File: src/rtl/rr_arb_1hot.sv
// rtl/rr_arb_1hot.sv - round-robin arbiter with held one-hot grant for Mux1hot select
//
// Ports:
//   clk        in   clock; all state updates on the rising edge
//   rst        in   asynchronous, active-high reset
//   req        in   [N]      request vector, one bit per source
//   done       in   owner finished its transaction (looked at only while granting)
//   gnt        out  [N]      registered one-hot (or zero) grant, drives Mux1hot sel
//   gnt_valid  out  registered OR of gnt
//   gnt_idx    out  [IDX_W]  binary index of the granted source, 0 when idle
//   timeout    out  one-cycle pulse after a grant is force-released by MAX_HOLD

module rr_arb_1hot #(
  parameter int N        = 8,
  parameter int IDX_W    = $clog2(N),
  parameter int MAX_HOLD = 0
) (
  input  logic             clk,
  input  logic             rst,
  input  logic [N-1:0]     req,
  input  logic             done,
  output logic [N-1:0]     gnt,
  output logic             gnt_valid,
  output logic [IDX_W-1:0] gnt_idx,
  output logic             timeout
);

  // Hold counter only has to reach MAX_HOLD-1; it saturates at all-ones.
  localparam int HC_W = (MAX_HOLD < 2) ? 1 : $clog2(MAX_HOLD);
  localparam logic [HC_W-1:0]  HOLD_LAST = HC_W'((MAX_HOLD > 0) ? (MAX_HOLD - 1) : 0);
  localparam logic [IDX_W-1:0] LAST_IDX  = IDX_W'(N - 1);

  typedef enum logic {
    S_IDLE  = 1'b0,
    S_GRANT = 1'b1
  } state_t;

  state_t           state_q;
  logic [IDX_W-1:0] ptr_q;
  logic [HC_W-1:0]  hold_cnt_q;
  logic [N-1:0]     gnt_q;
  logic             gnt_valid_q;
  logic [IDX_W-1:0] gnt_idx_q;
  logic             timeout_q;

  // Returns {found, index} of the first requester at or after base,
  // wrapping modulo N. The request vector is rotated so that base lands on
  // bit 0; the lowest set bit of the rotated vector is then the winner.
  function automatic logic [IDX_W:0] rr_pick(input logic [N-1:0] r,
                                             input logic [IDX_W-1:0] base);
    logic [2*N-1:0] dbl;
    logic [N-1:0]   rot;
    logic [IDX_W:0] res;
    int             sum;
    dbl = {r, r} >> base;
    rot = dbl[N-1:0];
    res = '0;
    sum = 0;
    // Descending scan so the last hit kept is the lowest rotated position.
    for (int i = N - 1; i >= 0; i--) begin
      if (rot[i]) begin
        sum = int'(base) + i;
        if (sum >= N) sum = sum - N;
        res = {1'b1, sum[IDX_W-1:0]};
      end
    end
    return res;
  endfunction

  function automatic logic [N-1:0] to_onehot(input logic [IDX_W-1:0] idx);
    return N'(1) << idx;
  endfunction

  logic [IDX_W-1:0] owner;
  logic             owner_req;
  logic [IDX_W-1:0] next_ptr;
  logic             hold_hit;
  logic             release_now;
  logic [IDX_W:0]   pick_idle;
  logic [IDX_W:0]   pick_rel;

  always_comb begin
    owner       = gnt_idx_q;
    owner_req   = req[owner];
    next_ptr    = (owner == LAST_IDX) ? '0 : owner + IDX_W'(1);
    hold_hit    = (MAX_HOLD != 0) && (hold_cnt_q == HOLD_LAST);
    release_now = (state_q == S_GRANT) && (done || !owner_req || hold_hit);
    // Idle arbitration uses the stored pointer; a release arbitrates with the
    // pointer it is about to install, so the handover has no idle bubble.
    pick_idle   = rr_pick(req, ptr_q);
    pick_rel    = rr_pick(req, next_ptr);
  end

  always_ff @(posedge clk or posedge rst) begin
    if (rst) begin
      state_q     <= S_IDLE;
      ptr_q       <= '0;
      hold_cnt_q  <= '0;
      gnt_q       <= '0;
      gnt_valid_q <= 1'b0;
      gnt_idx_q   <= '0;
      timeout_q   <= 1'b0;
    end else begin
      timeout_q <= 1'b0;
      case (state_q)
        S_IDLE: begin
          if (pick_idle[IDX_W]) begin
            gnt_q       <= to_onehot(pick_idle[IDX_W-1:0]);
            gnt_idx_q   <= pick_idle[IDX_W-1:0];
            gnt_valid_q <= 1'b1;
            hold_cnt_q  <= '0;
            state_q     <= S_GRANT;
          end
        end
        S_GRANT: begin
          if (release_now) begin
            ptr_q      <= next_ptr;
            hold_cnt_q <= '0;
            // Only a pure hold-limit release is reported.
            timeout_q  <= hold_hit && !done && owner_req;
            if (pick_rel[IDX_W]) begin
              gnt_q     <= to_onehot(pick_rel[IDX_W-1:0]);
              gnt_idx_q <= pick_rel[IDX_W-1:0];
            end else begin
              gnt_q       <= '0;
              gnt_idx_q   <= '0;
              gnt_valid_q <= 1'b0;
              state_q     <= S_IDLE;
            end
          end else if (hold_cnt_q != '1) begin
            hold_cnt_q <= hold_cnt_q + HC_W'(1);
          end
        end
        default: state_q <= S_IDLE;
      endcase
    end
  end

  assign gnt       = gnt_q;
  assign gnt_valid = gnt_valid_q;
  assign gnt_idx   = gnt_idx_q;
  assign timeout   = timeout_q;

endmodule

File: config.mk
export PLATFORM = asap7
export DESIGN_NAME = rr_arb_1hot
export DESIGN_NICKNAME = d
export VERILOG_FILES = /design/src/rtl/rr_arb_1hot.sv
export SDC_FILE = /design/constraint.sdc
export NUM_CORES = 1
export LEC_CHECK = 0
export ABC_AREA = 1
export BUFFER_PORTS_ARGS = -buffer_cell BUFx3_ASAP7_75t_R
export CAP_MARGIN = 20
export CORE_MARGIN = 1
export CORE_UTILIZATION = 60
export CORNER = TC
export CTS_BUF_LIST = BUFx8_ASAP7_75t_R
export DETAILED_ROUTE_END_ITERATION = 8
export PLACE_DENSITY_LB_ADDON = 0.3
export SLEW_MARGIN = 10
export SYNTH_ARGS = -nofsm -noshare
export SYNTH_HDL_FRONTEND = slang
export SYNTH_SLANG_ARGS = --single-unit
File: constraint.sdc
# times in ps, capacitances in fF
create_clock -name clk -period 980 [get_ports clk]
set_clock_uncertainty 15 [all_clocks]
set_input_delay 0 -clock clk [delete_from_list [all_inputs] [get_ports clk]]
set_output_delay 0 -clock clk [all_outputs]
set_load 10 [all_outputs]
* Word-level counts from Yosys, hierarchy flattened
Cells that the tools add are included.
** Operators by class
- Add/sub/neg operators :: 31
- Order comparisons :: 17
- Eq/ne operators :: 4
- Shift operators :: 4
- Multiplexer cells :: 51
- Bitwise logic cells :: 1
- Reductions and logical operators :: 6
** Operator list (count)
- $mux 4 :: 16
- $mux 3 :: 20
- $ge 4x4->1 const B :: 14
- $sub 3x1->3 const B :: 16
- $add 3x3->4 const B :: 8
- $shr 16x3->8 :: 2
- $mux 8 :: 3
- $add 3x2->4 const B :: 4
- $pmux 8 s2 :: 1
- $shl 1x3->8 const A :: 2
- $add 3x1->4 const B :: 2
- $ge 3x4->1 const B :: 2
- $mux 1 :: 7
- $pmux 3 s2 :: 1
- $lt 3x4->1 const B :: 1
- $ne 2x2->1 const B :: 2
- $pmux 1 s2 :: 2
- $reduce_and 2->1 :: 2
- $add 3x1->3 const B :: 1
- $bmux 1 s3 :: 1
- $eq 3x3->1 const B :: 1
- $reduce_and 3->1 :: 1
- $ne 2x1->1 const B :: 1
- $logic_and 1x1->1 :: 1
- other kinds (3) :: 3
** Storage, ports and cells
- Flip-flop bits (word level) :: 16
- Input port bits :: 11
- Output and inout bits :: 13
- Word-level logic and storage cells :: 119

* Depth between registers and ports, before layout
Gate-level depths: netlist of run 1.
- Word-level depth :: 17
- Gate-level depth with buffers :: 17

* Worst setup path before layout of run 1
Ideal clock, no wire load.
- Path kind :: reg-to-reg
- Start point :: register gnt_idx_q[0] (netlist: gnt_idx[0])
- End point :: register gnt_idx_q[0] (netlist: gnt_idx[0])
- Library setup time :: 26.0 ps
- Arrival time :: 388.0 ps
- Required time :: 939.0 ps
- Path slack :: 550.9 ps
- Stages on the path, launching flop included :: 18
- Path buffers :: 3
- Period minus slack after synthesis :: 429.1 ps
- Cells stage by stage :: DFFASRHQNx1 -> BUFx12f -> INVx2 -> NAND2x2 -> NAND2x1 -> NAND2x1 -> AOI21x1 -> NOR2x1 -> INVx2 -> NAND2x1 -> NOR2x1 -> INVx1 -> OR2x2 -> BUFx6f -> AOI21x1 -> BUFx6f -> AOI21x1 -> AOI22x1
** On the way
- Cells in the longest elaborated chain, start to end :: 16
- Elaborated cells between the ends (all ways) :: 53
- Those cells by class :: add/sub (16); order compare (8); eq/ne (2); shift (1); mux (22); reduce/logical (4)
** RTL lines
- start: declaration :: line 43 : logic [IDX_W-1:0] gnt_idx_q;
- start signal: assignment :: line 109 : gnt_idx_q <= pick_idle[IDX_W-1:0];
- start signal: assignment :: line 123 : gnt_idx_q <= pick_rel[IDX_W-1:0];
- $add 3x1->3 or $eq 3x3->1 (tied branches) :: line 85 : next_ptr = (owner == LAST_IDX) ? '0 : owner + IDX_W'(1);
- $mux 3 :: line 85
- $add 3x3->4 :: line 62 : sum = int'(base) + i;
- $ge 4x4->1 or $sub 3x1->3 (tied branches) :: line 63 : if (sum >= N) sum = sum - N;
- $mux 3 :: line 63
- $mux 4 (8 in a row) :: line 61 : if (rot[i]) begin
- $mux 3 :: line 121 : if (pick_rel[IDX_W]) begin
- $mux 3 :: line 116 : if (release_now) begin
- $pmux 3 s2 :: line 105 : case (state_q)
Parallel ways exist; a longest one is shown, timed or not. The select of a mux whose other input is x is not followed.
A chain may end at the register's enable or synchronous reset.

* Worst setup path in the final report of run 1
- Start point :: register ptr_q[0]
- End point :: register gnt_q[7] (netlist: gnt[7])
** On the way
- Cells in the longest elaborated chain, start to end :: 14
- Elaborated cells between the ends (all ways) :: 45
- Those cells by class :: add/sub (15); order compare (8); eq/ne (1); shift (2); mux (18); reduce/logical (1)
** RTL lines
- start: declaration :: line 39 : logic [IDX_W-1:0] ptr_q;
- start signal: assignment :: line 117 : ptr_q <= next_ptr;
- $add 3x3->4 :: line 62
- $ge 4x4->1 or $sub 3x1->3 (tied branches) :: line 63
- $mux 3 :: line 63
- $mux 4 (7 in a row) :: line 61
- $mux 4 * :: line 61
- $shl 1x3->8 :: line 71 : return N'(1) << idx;
- $mux 8 :: line 107 : if (pick_idle[IDX_W]) begin
- $pmux 8 s2 :: line 105
- end signal: assignment :: line 108 : gnt_q <= to_onehot(pick_idle[IDX_W-1:0]);
- end signal: assignment :: line 122 : gnt_q <= to_onehot(pick_rel[IDX_W-1:0]);
- end: declaration :: line 41 : logic [N-1:0] gnt_q;
Mark *: on every way between the ends. The rest lies on a longest branch, timed or not. The select of a mux whose other input is x is not followed.

==> summary.md, run 1 <==
| Metric | Value |
|---|---|
| Htree depth | `1` |
| Largest net degree at the start of global routing | `27` |
| CTS sink cnt | `16` |
| Syn_area_per_cell | `0.107 um2` |
| Total negative slack | `0 ps` |
| Die W | `10.8 um` |
| DP Wirelength | `a little under 700 um` |
| Final period util | `0.577` |
| Io pins | `24` |
| CP arrival | `between 500 and 600 ps` |
| Die Ht | `between 10 and 15 um` |
| CP Max Fanout | `22` |
| WP data required | `991 ps` |
| Reg2Reg Setup Slack | `414 ps` |
| Hold violation count in the final report | `0` |
| Slew of the pin with the lowest slew margin | `between 200 and 250 ps` |
| Row Count | `32` |
| Setup Crit Path Kind | `reg -> reg` |
| Synth area leaders | `AOI21x1 (18%), NAND2x1 (14%), DFFASRHQNx1 (13%)` |
| Setup violations, final | `0` |
| Max-capacitance violation count | `0` |
| FMAX | `around 1800 MHz` |
| Root buf cell | `BUFx8` |
| Yosys top cell by area | `AOI21x1` |
| DR WL M4 | `a little over 60 um` |
| Number of global-route vias before repair | `3246` |
| R2R Path End | `gnt[7]$_DFFE_PP0P_` |
| Cell area after synthesis | `roughly 46 um2` |
| Yosys cell types | `31` |
| Remaining Overflow, GRT | `0` |
| Vias per cell | `approximately 6.6` |
| HP Class | `in -> async` |
| Yosys Warn Count | `1` |
| DR vias | `~3400` |
| Number of synthesized register bits | `16` |
| CTS Buffer Depth | `2` |
| Final slew viol count | `0` |
| Synth Instances | `approximately 430` |
| Iter 0 DRT Violations | `34` |
| M2 WL | `303 um` |
| Routability Congestion | `0.560` |
| I/O Buffers | `22` |
| Layout cell share with drive strength beyond 1 | `0.185` |
| DRC | `0` |
| Startpoint types | `flop` |
| Most common cell after layout, fill and taps aside | `NAND2x1` |
| Antenna-violating nets left | `0` |
| R2r startpoint | `ptr_q[0]$_DFFE_PP0P_` |
| Number of diodes | `0` |
| Worst Setup End Kind | `flop` |
| M3 Wirelength | `~440 um` |
| Post-CTS resize count | `0` |
| Register area share after synthesis | `0.132` |
| Wirelength per Cell | `about 1.6 um` |
| CTS tree | `done` |
| Core box area | `approximately 75 um2` |
| Post-route minimum period | `~570 ps` |
| First-pass GRT wire length | `1410 um` |
| Worst Reg-to-Reg Cells | `14` |
| Final nets | `around 470` |
| Layout area overhead | `5.83%` |
| Status | `finished clean` |
| Slew headroom | `0.297` |
| Total wire length | `roughly 810 um` |
| Clock Latency Late Sink | `roughly 44 ps` |
| Total CTS buffers | `3` |
| Most frequent cells in the layout | `NAND2x1 (76), AOI21x1 (70), INVx1 (60), NOR2x1 (50), OAI21x1 (45)` |
| Top cell type's share of synthesized area | `0.177` |
| RSZ-0062 raised after global routing | `false` |
| Final Util | `0.649` |
| Drt pass-1 iters | `3` |
| Global-route usage over all layers | `0.0929` |
| Starting Density | `0.613` |
| Die area | `116 um2` |
| Reg clk slew, reported paths | `14 ps` |
[Yosys cell counts, drive strengths merged]
| cell | number |
|---|---|
| NOR3 | 3 |
| OR3 | 4 |
| OR4 | 1 |
| OAI21 | 45 |
| XNOR2 | 1 |
| OR2 | 1 |
| NAND2 | 77 |
| AND2 | 22 |
| DFFASRHQN | 16 |
| BUF | 22 |
| AOI22 | 3 |
| INV | 67 |
| NOR2 | 53 |
| AO21 | 20 |
| TIELO | 1 |
| XOR2 | 7 |
| AOI21 | 70 |
| AO22 | 1 |
| AND3 | 2 |
| OA21 | 11 |
| NAND3 | 3 |
| TIEHI | 1 |
[critical path, cell delays in order, from the launching register on]
cell,delay (ps)
DFFASRHQNx1,152
INVx2,88
NAND2x1,40
AO21x1,31
NAND2x1,11
AND2x2,23
INVx1,15
AND2x2,30
OA21x2,24
INVx1,9
AOI21x1,23
INVx1,24
AOI21x1,22
AOI21x1,17
AOI21x1,16
[layer usage]
metal,global-route usage,share of wire,vias up
M3,0.204,0.54,152
M4,0.0158,0.076,9
M7,0,0,-
M1,-,-,1398
M2,0.212,0.37,1850
M5,0.0153,0.012,0
M6,0,0,0
[worst max-delay path by stage]
stage                                         to  depth (start not counted)  slack, ps                    from
after detailed placement      gnt[7]$_DFFE_PP0P_                         14        412    ptr_q[0]$_DFFE_PP0P_
after global routing          gnt[7]$_DFFE_PP0P_                         14        389    ptr_q[0]$_DFFE_PP0P_
after CTS                     gnt[7]$_DFFE_PP0P_                         14        417    ptr_q[0]$_DFFE_PP0P_
final                         gnt[7]$_DFFE_PP0P_                         14        414    ptr_q[0]$_DFFE_PP0P_
after floorplan           gnt_idx[0]$_DFFE_PP0P_                         17        551  gnt_idx[0]$_DFFE_PP0P_
after global placement        gnt[3]$_DFFE_PP0P_                         11        402  gnt_idx[0]$_DFFE_PP0P_
[sequential cells by signal, indices dropped and copies added, names as in the netlist]
register	count
gnt_valid	1
gnt_idx	3
gnt	8
state_q	1
ptr_q	3
[what timing repair did]
action | CTS | global route
hold endpoints to repair | 19 | 0
setup buffers | 0 | 0
hold buffers | 3 | 0
[through the flow]
step	hold WS (ps)	instances	area, um2	setup WS, ps
finish	5.59	519	48.7	414
global placement	18.4	511	47.7	402
floorplan	-3.67	446	46.7	551
global route	10.9	519	48.7	389
detailed placement	19.1	512	47.8	412
CTS	4.93	519	48.7	417
[cells by family after synthesis]
logic type,Yosys count,synth area share
compound gates,150,0.366
xor+xnor,8,0.0282
buf+inv,89,0.129
flops,16,0.132
other cells,2,0.00190
simple gates,166,0.343
[cell type report]
type                       count  area, um2
clock buffer                   4      0.700
fill                         476       26.4
inverter                      67       3.03
multi-input combinational    324       34.0
sequential                    16       6.07
tap                           64       1.87
tie                           17      0.744
timing repair buffer          27       2.38
Power of run 1 is left out: the tool's default activity adds up to more than one toggle a clock period on the data nets, which glitch-free logic cannot reach.
==> inputs of run 2 (changes only) <==
- clock period: 980 -> 580 ps (I/O delays scaled with it)
==> run 2 against run 1 <==
Against the previous run:
- global-route usage rose by 0.081 points
- worst setup slack got worse by 360 ps
- sequential cell count did not move
- final cell count rose by 0.58%
- die area did not move
- worst hold slack got worse by 0.96 ps
- routed wire length rose by 0.12%
- via count fell by 0.67%
- maximum frequency rose by 7.5%
- critical path depth rose by 1
- register-to-register slack got worse by 360 ps
- critical path type unchanged
==> summary.md, run 2 (synthesized netlist as in run 1, its figures left out) <==
| Metric | Value |
|---|---|
| Number of post-CTS setup repair buffers | `0 (unchanged)` |
| Final slew viol count | `0 (unchanged)` |
| DRC | `0 (unchanged)` |
| Htree depth | `1 (unchanged)` |
| RSZ-0062 raised after global routing | `false (unchanged)` |
| DP Wirelength | `695 um (was 688 um)` |
| CP Max Fanout | `22 (unchanged)` |
| Slew of the pin with the lowest slew margin | `175 ps (was 225 ps)` |
| Total wire length | `815 um (was 814 um)` |
| Wirelength per Cell | `1.56 um (was 1.57 um)` |
| Place WS | `62.3 ps (was 412 ps)` |
| Post-route minimum period | `526 ps (was 566 ps)` |
| CTS tree | `done (unchanged)` |
| Worst Setup End Kind | `flop (unchanged)` |
| Io pins | `24 (unchanged)` |
| Post-DP Area | `48.0 um2 (was 47.8 um2)` |
| Die Ht | `10.8 um (unchanged)` |
| Max incr delay on CP | `89 ps (was 152 ps)` |
| Layout area overhead | `6.27% (was 5.83%)` |
| First-pass GRT wire length | `1430 um (was 1410 um)` |
| Iter 0 DRT Violations | `47 (was 34)` |
| Die area | `116 um2 (unchanged)` |
| Row Count | `32 (unchanged)` |
| Most frequent cells in the layout | `NAND2x1 (76), AOI21x1 (70), INVx1 (60), NOR2x1 (50), OAI21x1 (45) (unchanged)` |
| Reg clk slew, reported paths | `14 ps (about the same)` |
| Die W | `10.8 um (unchanged)` |
| Setup Crit Path Kind | `reg -> reg (unchanged)` |
| Hold violation count in the final report | `0 (unchanged)` |
| Starting Density | `0.613 (unchanged)` |
| I/O Buffers | `22 (unchanged)` |
| CP bufs+invs | `4 (unchanged)` |
| Setup violations, final | `0 (unchanged)` |
| Root buf cell | `BUFx8 (unchanged)` |
| CP top delay family | `simple AND/OR/NAND/NOR gates (was flip-flops)` |
| Most common cell after layout, fill and taps aside | `NAND2x1 (unchanged)` |
| # hold bufs at CTS | `3 (unchanged)` |
| Design area | `48.9 um2 (was 48.7 um2)` |
| Reg2Reg Setup Slack | `54 ps (was 414 ps)` |
| Startpoint types | `flop (unchanged)` |
| HP Class | `in -> async (unchanged)` |
| Largest net degree at the start of global routing | `23 (was 27)` |
| Final period util | `0.908 (was 0.577)` |
| DR vias | `3386 (was 3409)` |
| Multi-input gate area | `34.0 um2 (unchanged)` |
| Drt pass-1 iters | `2 (was 3)` |
| Remaining Overflow, GRT | `0 (unchanged)` |
| Number of global-route vias before repair | `3194 (was 3246)` |
| Status | `finished clean (unchanged)` |
| Routability Congestion | `0.543 (was 0.560)` |
| Vias per cell | `6.49 (was 6.57)` |
| Max-capacitance violation count | `0 (unchanged)` |
| Final nets | `470 (was 467)` |
| Post-CTS resize count | `0 (unchanged)` |
| CP arrival | `537 ps (was 577 ps)` |
| Global-route usage over all layers | `0.0937 (was 0.0929)` |
| Clock Latency Late Sink | `44 ps (about the same)` |
| CTS sink cnt | `16 (unchanged)` |
| Layout cell share with drive strength beyond 1 | `0.190 (was 0.185)` |
| Number of diodes | `0 (unchanged)` |
| Hold Worst Slack | `4.64 ps (was 5.59 ps)` |
| Number of flip-flops in the largest register | `8 (unchanged)` |
| # fillers | `433 (was 476)` |
| CTS Buffer Depth | `2 (unchanged)` |
| Core box area | `75.1 um2 (unchanged)` |
| Final setup margin | `53.5 ps (was 414 ps)` |
| Antenna-violating nets left | `0 (unchanged)` |
| Worst path slowest cell | `DFFASRHQNx1 (unchanged)` |
| FF+latch area | `6.07 um2 (unchanged)` |
| WP data required | `591 ps (was 991 ps)` |
| Total negative slack | `0 ps (unchanged)` |
| Crit path cell chain | `BUFx3, INVx2, NAND2x2, NAND2x1, NAND2x1, AND3x1, AOI21x1, NAND2x1, NOR2x1, INVx1, OR2x2, AOI21x1, BUFx3, AND2x2, AOI21x1 (was INVx2, NAND2x1, AO21x1, NAND2x1, AND2x2, INVx1, AND2x2, OA21x2, INVx1, AOI21x1, INVx1, AOI21x1, AOI21x1, AOI21x1)` |
| Slew headroom | `0.452 (was 0.297)` |
| FMAX | `1900 MHz (was 1770 MHz)` |
| Total CTS buffers | `3 (unchanged)` |
==> run 2: path summary, 6_finish.rpt <==
check	start	to	depth (start not counted)
worst max-delay path	gnt_idx[0]$_DFFE_PP0P_	gnt[1]$_DFFE_PP0P_	15
max in group asynchronous	rst	gnt_idx[1]$_DFFE_PP0P_	4
worst max register to register	gnt_idx[0]$_DFFE_PP0P_	gnt[1]$_DFFE_PP0P_	15
min in group clk	done	ptr_q[1]$_DFFE_PP0P_	4
worst min register to register	gnt_valid$_DFFE_PP0P_	gnt_valid$_DFFE_PP0P_	2
worst min-delay path	rst	gnt[0]$_DFFE_PP0P_	4
==> run 2: worst reg2reg max path, stage by stage (launching register included) <==
cell,delay (ps)
DFFASRHQNx1,89
BUFx3,55
INVx2,37
NAND2x2,26
NAND2x1,18
NAND2x1,19
AND3x1,32
AOI21x1,20
NAND2x1,29
NOR2x1,14
INVx1,12
OR2x2,26
AOI21x1,12
BUFx3,46
AND2x2,47
AOI21x1,12
==> run 2: area by class of cell <==
cell class                      count  area share
Timing Repair Buffer               30      0.0527
Tie cell                           17      0.0152
Tap cell                           64      0.0381
Multi-Input combinational cell    324       0.694
Clock buffer                        4      0.0143
Inverter                           67      0.0620
Sequential cell                    16       0.124
==> run 2: per-stage QoR <==
step	util	instances
2_1_floorplan	-	446
3_3_place_gp	0.639	515
3_5_place_dp	0.639	515
4_1_cts	0.652	522
5_1_grt	0.652	522
6_report	0.652	522
==> run 2: per-layer routing <==
metal,vias to the layer above,global-route usage,wire [um]
M7,-,0,0
M6,0,0,0
M5,0,0.0138,10
M4,9,0.0136,60
M3,136,0.205,434
M2,1837,0.218,310
M1,1404,-,-
Power of run 2 is left out for the same reason.
==> inputs of run 3 (changes only) <==
- PLACE_DENSITY: default -> 0.81
- PLACE_DENSITY_LB_ADDON: 0.3 -> default
- TNS_END_PERCENT: default -> 5
==> run 3 against run 2 <==
Against the previous run:
- sequential cell count is the same
- final area is the same
- worst setup slack better by 0.060 ps
- register-to-register slack about the same
- non-clock buffer count did not move
- first-iteration DRC count down 13%
- routed wire length decreased by 5.4%
==> summary.md, run 3 (synthesized netlist as in run 1, its figures left out) <==
| Metric | Value |
|---|---|
| Status | `finished clean (unchanged)` |
| Worst Setup End Kind | `flop (unchanged)` |
| CP top delay family | `simple AND/OR/NAND/NOR gates (unchanged)` |
| Routability Congestion | `0.559 (was 0.543)` |
| Wirelength per Cell | `1.48 um (was 1.56 um)` |
| Drt pass-1 iters | `3 (was 2)` |
| Die Ht | `10.8 um (unchanged)` |
| Hold Worst Slack | `3.63 ps (was 4.64 ps)` |
| Clock Latency Late Sink | `44 ps (about the same)` |
| Final setup margin | `53.6 ps (was 53.5 ps)` |
| Post-CTS resize count | `0 (unchanged)` |
| Row Count | `32 (unchanged)` |
| Iter 0 DRT Violations | `41 (was 47)` |
| Final nets | `470 (unchanged)` |
| CP bufs+invs | `4 (unchanged)` |
| Most frequent cells in the layout | `NAND2x1 (76), AOI21x1 (70), INVx1 (60), NOR2x1 (50), OAI21x1 (45) (unchanged)` |
| Antenna-violating nets left | `0 (unchanged)` |
| Htree depth | `1 (unchanged)` |
| Place WS | `63.3 ps (was 62.3 ps)` |
| CTS tree | `done (unchanged)` |
| CP arrival | `538 ps (was 537 ps)` |
| Total wire length | `771 um (was 815 um)` |
| Number of post-CTS setup repair buffers | `0 (unchanged)` |
| HP Class | `in -> async (unchanged)` |
| R2r startpoint | `gnt_idx[0]$_DFFE_PP0P_ (unchanged)` |
| # hold bufs at CTS | `3 (unchanged)` |
| Worst path slowest cell | `DFFASRHQNx1 (unchanged)` |
| Hold violation count in the final report | `0 (unchanged)` |
| Slew of the pin with the lowest slew margin | `177 ps (was 175 ps)` |
| Most common cell after layout, fill and taps aside | `NAND2x1 (unchanged)` |
| Final slew viol count | `0 (unchanged)` |
| Post-DP Area | `48.0 um2 (unchanged)` |
| FMAX | `1900 MHz (about the same)` |
| Crit path cell chain | `BUFx3, INVx2, NAND2x2, NAND2x1, NAND2x1, AND3x1, AOI21x1, NAND2x1, NOR2x1, INVx1, OR2x2, AOI21x1, BUFx3, AND2x2, AOI21x1 (unchanged)` |
| Vias per cell | `6.52 (was 6.49)` |
| # fillers | `423 (was 433)` |
| Number of global-route vias before repair | `3202 (was 3194)` |
| CP Max Fanout | `22 (unchanged)` |
| CTS sink cnt | `16 (unchanged)` |
| Largest net degree at the start of global routing | `23 (unchanged)` |
| Die area | `116 um2 (unchanged)` |
| Critical Path Source | `gnt_idx[0]$_DFFE_PP0P_ (unchanged)` |
| Slew headroom | `0.448 (was 0.452)` |
| Root buf cell | `BUFx8 (unchanged)` |
| Remaining Overflow, GRT | `0 (unchanged)` |
| Post-route minimum period | `526 ps (about the same)` |
| Design area | `48.9 um2 (unchanged)` |
| RSZ-0062 raised after global routing | `false (unchanged)` |
| Total CTS buffers | `3 (unchanged)` |
| Core box area | `75.1 um2 (unchanged)` |
| Io pins | `24 (unchanged)` |
| CTS Buffer Depth | `2 (unchanged)` |
| Startpoint types | `flop (unchanged)` |
| Setup violations, final | `0 (unchanged)` |
| DR vias | `3405 (was 3386)` |
| Layout cell share with drive strength beyond 1 | `0.190 (unchanged)` |
| DRC | `0 (unchanged)` |
| First-pass GRT wire length | `1360 um (was 1430 um)` |
| Max incr delay on CP | `90 ps (was 89 ps)` |
| Final period util | `0.908 (about the same)` |
| Layout area overhead | `6.27% (unchanged)` |
| Reg clk slew, reported paths | `14 ps (about the same)` |
| Max-capacitance violation count | `0 (unchanged)` |
| Total negative slack | `0 ps (unchanged)` |
| WP data required | `591 ps (about the same)` |
| Setup Crit Path Kind | `reg -> reg (unchanged)` |
| I/O Buffers | `22 (unchanged)` |
| Starting Density | `0.613 (unchanged)` |
| Global-route usage over all layers | `0.0883 (was 0.0937)` |
| Number of flip-flops in the largest register | `8 (unchanged)` |
| Number of diodes | `0 (unchanged)` |
| Die W | `10.8 um (unchanged)` |
| DP Wirelength | `657 um (was 695 um)` |
-- run 3: cell counts in the layout (fill, tap and decap cells not counted) --
No cell type changed its count.
-- run 3: layout make-up --
| type | instances | area [um2] | area share |
|---|---|---|---|
| Inverter | 67 | 3.03 | 0.0620 |
| Clock buffer | 4 | 0.700 | 0.0143 |
| Multi-Input combinational cell | 324 | 34.0 | 0.694 |
| Tap cell | 64 | 1.87 | 0.0381 |
| Timing Repair Buffer | 30 | 2.58 | 0.0527 |
| Tie cell | 17 | 0.744 | 0.0152 |
| Sequential cell | 16 | 6.07 | 0.124 |
-- run 3: metrics by stage --
step           instances   util
3_3_place_gp         515  0.639
6_report             522  0.652
5_1_grt              522  0.652
3_5_place_dp         515  0.639
2_1_floorplan        446      -
4_1_cts              522  0.652
-- run 3: worst paths after layout --
check                           cells past startpoint  slack [ps]                    end
worst max-delay path                               15          54     gnt[0]$_DFFE_PP0P_
worst min-delay path                                4           4     gnt[5]$_DFFE_PP0P_
worst max register to register                     15          54     gnt[0]$_DFFE_PP0P_
worst min register to register                      2          54  gnt_valid$_DFFE_PP0P_
max in group asynchronous                           4         519   ptr_q[0]$_DFFE_PP0P_
min in group clk                                    4          14   ptr_q[2]$_DFFE_PP0P_
-- run 3: tightest hold or removal path, cell delays in order --
cell,delay (ps)
BUFx2,15
BUFx3,16
BUFx2,17
INVx1,53
-- run 3: metal layers --
layer  share of wire  wire, um  vias up  global-route usage
M1                 -         -     1403                   -
M6                 0         0        0                   0
M2              0.37       284     1835               0.206
M5             0.010         8        0              0.0112
M4             0.093        72       14              0.0187
M7                 0         0        -                   0
M3              0.53       405      153               0.189
Power of run 3 is left out for the same reason.
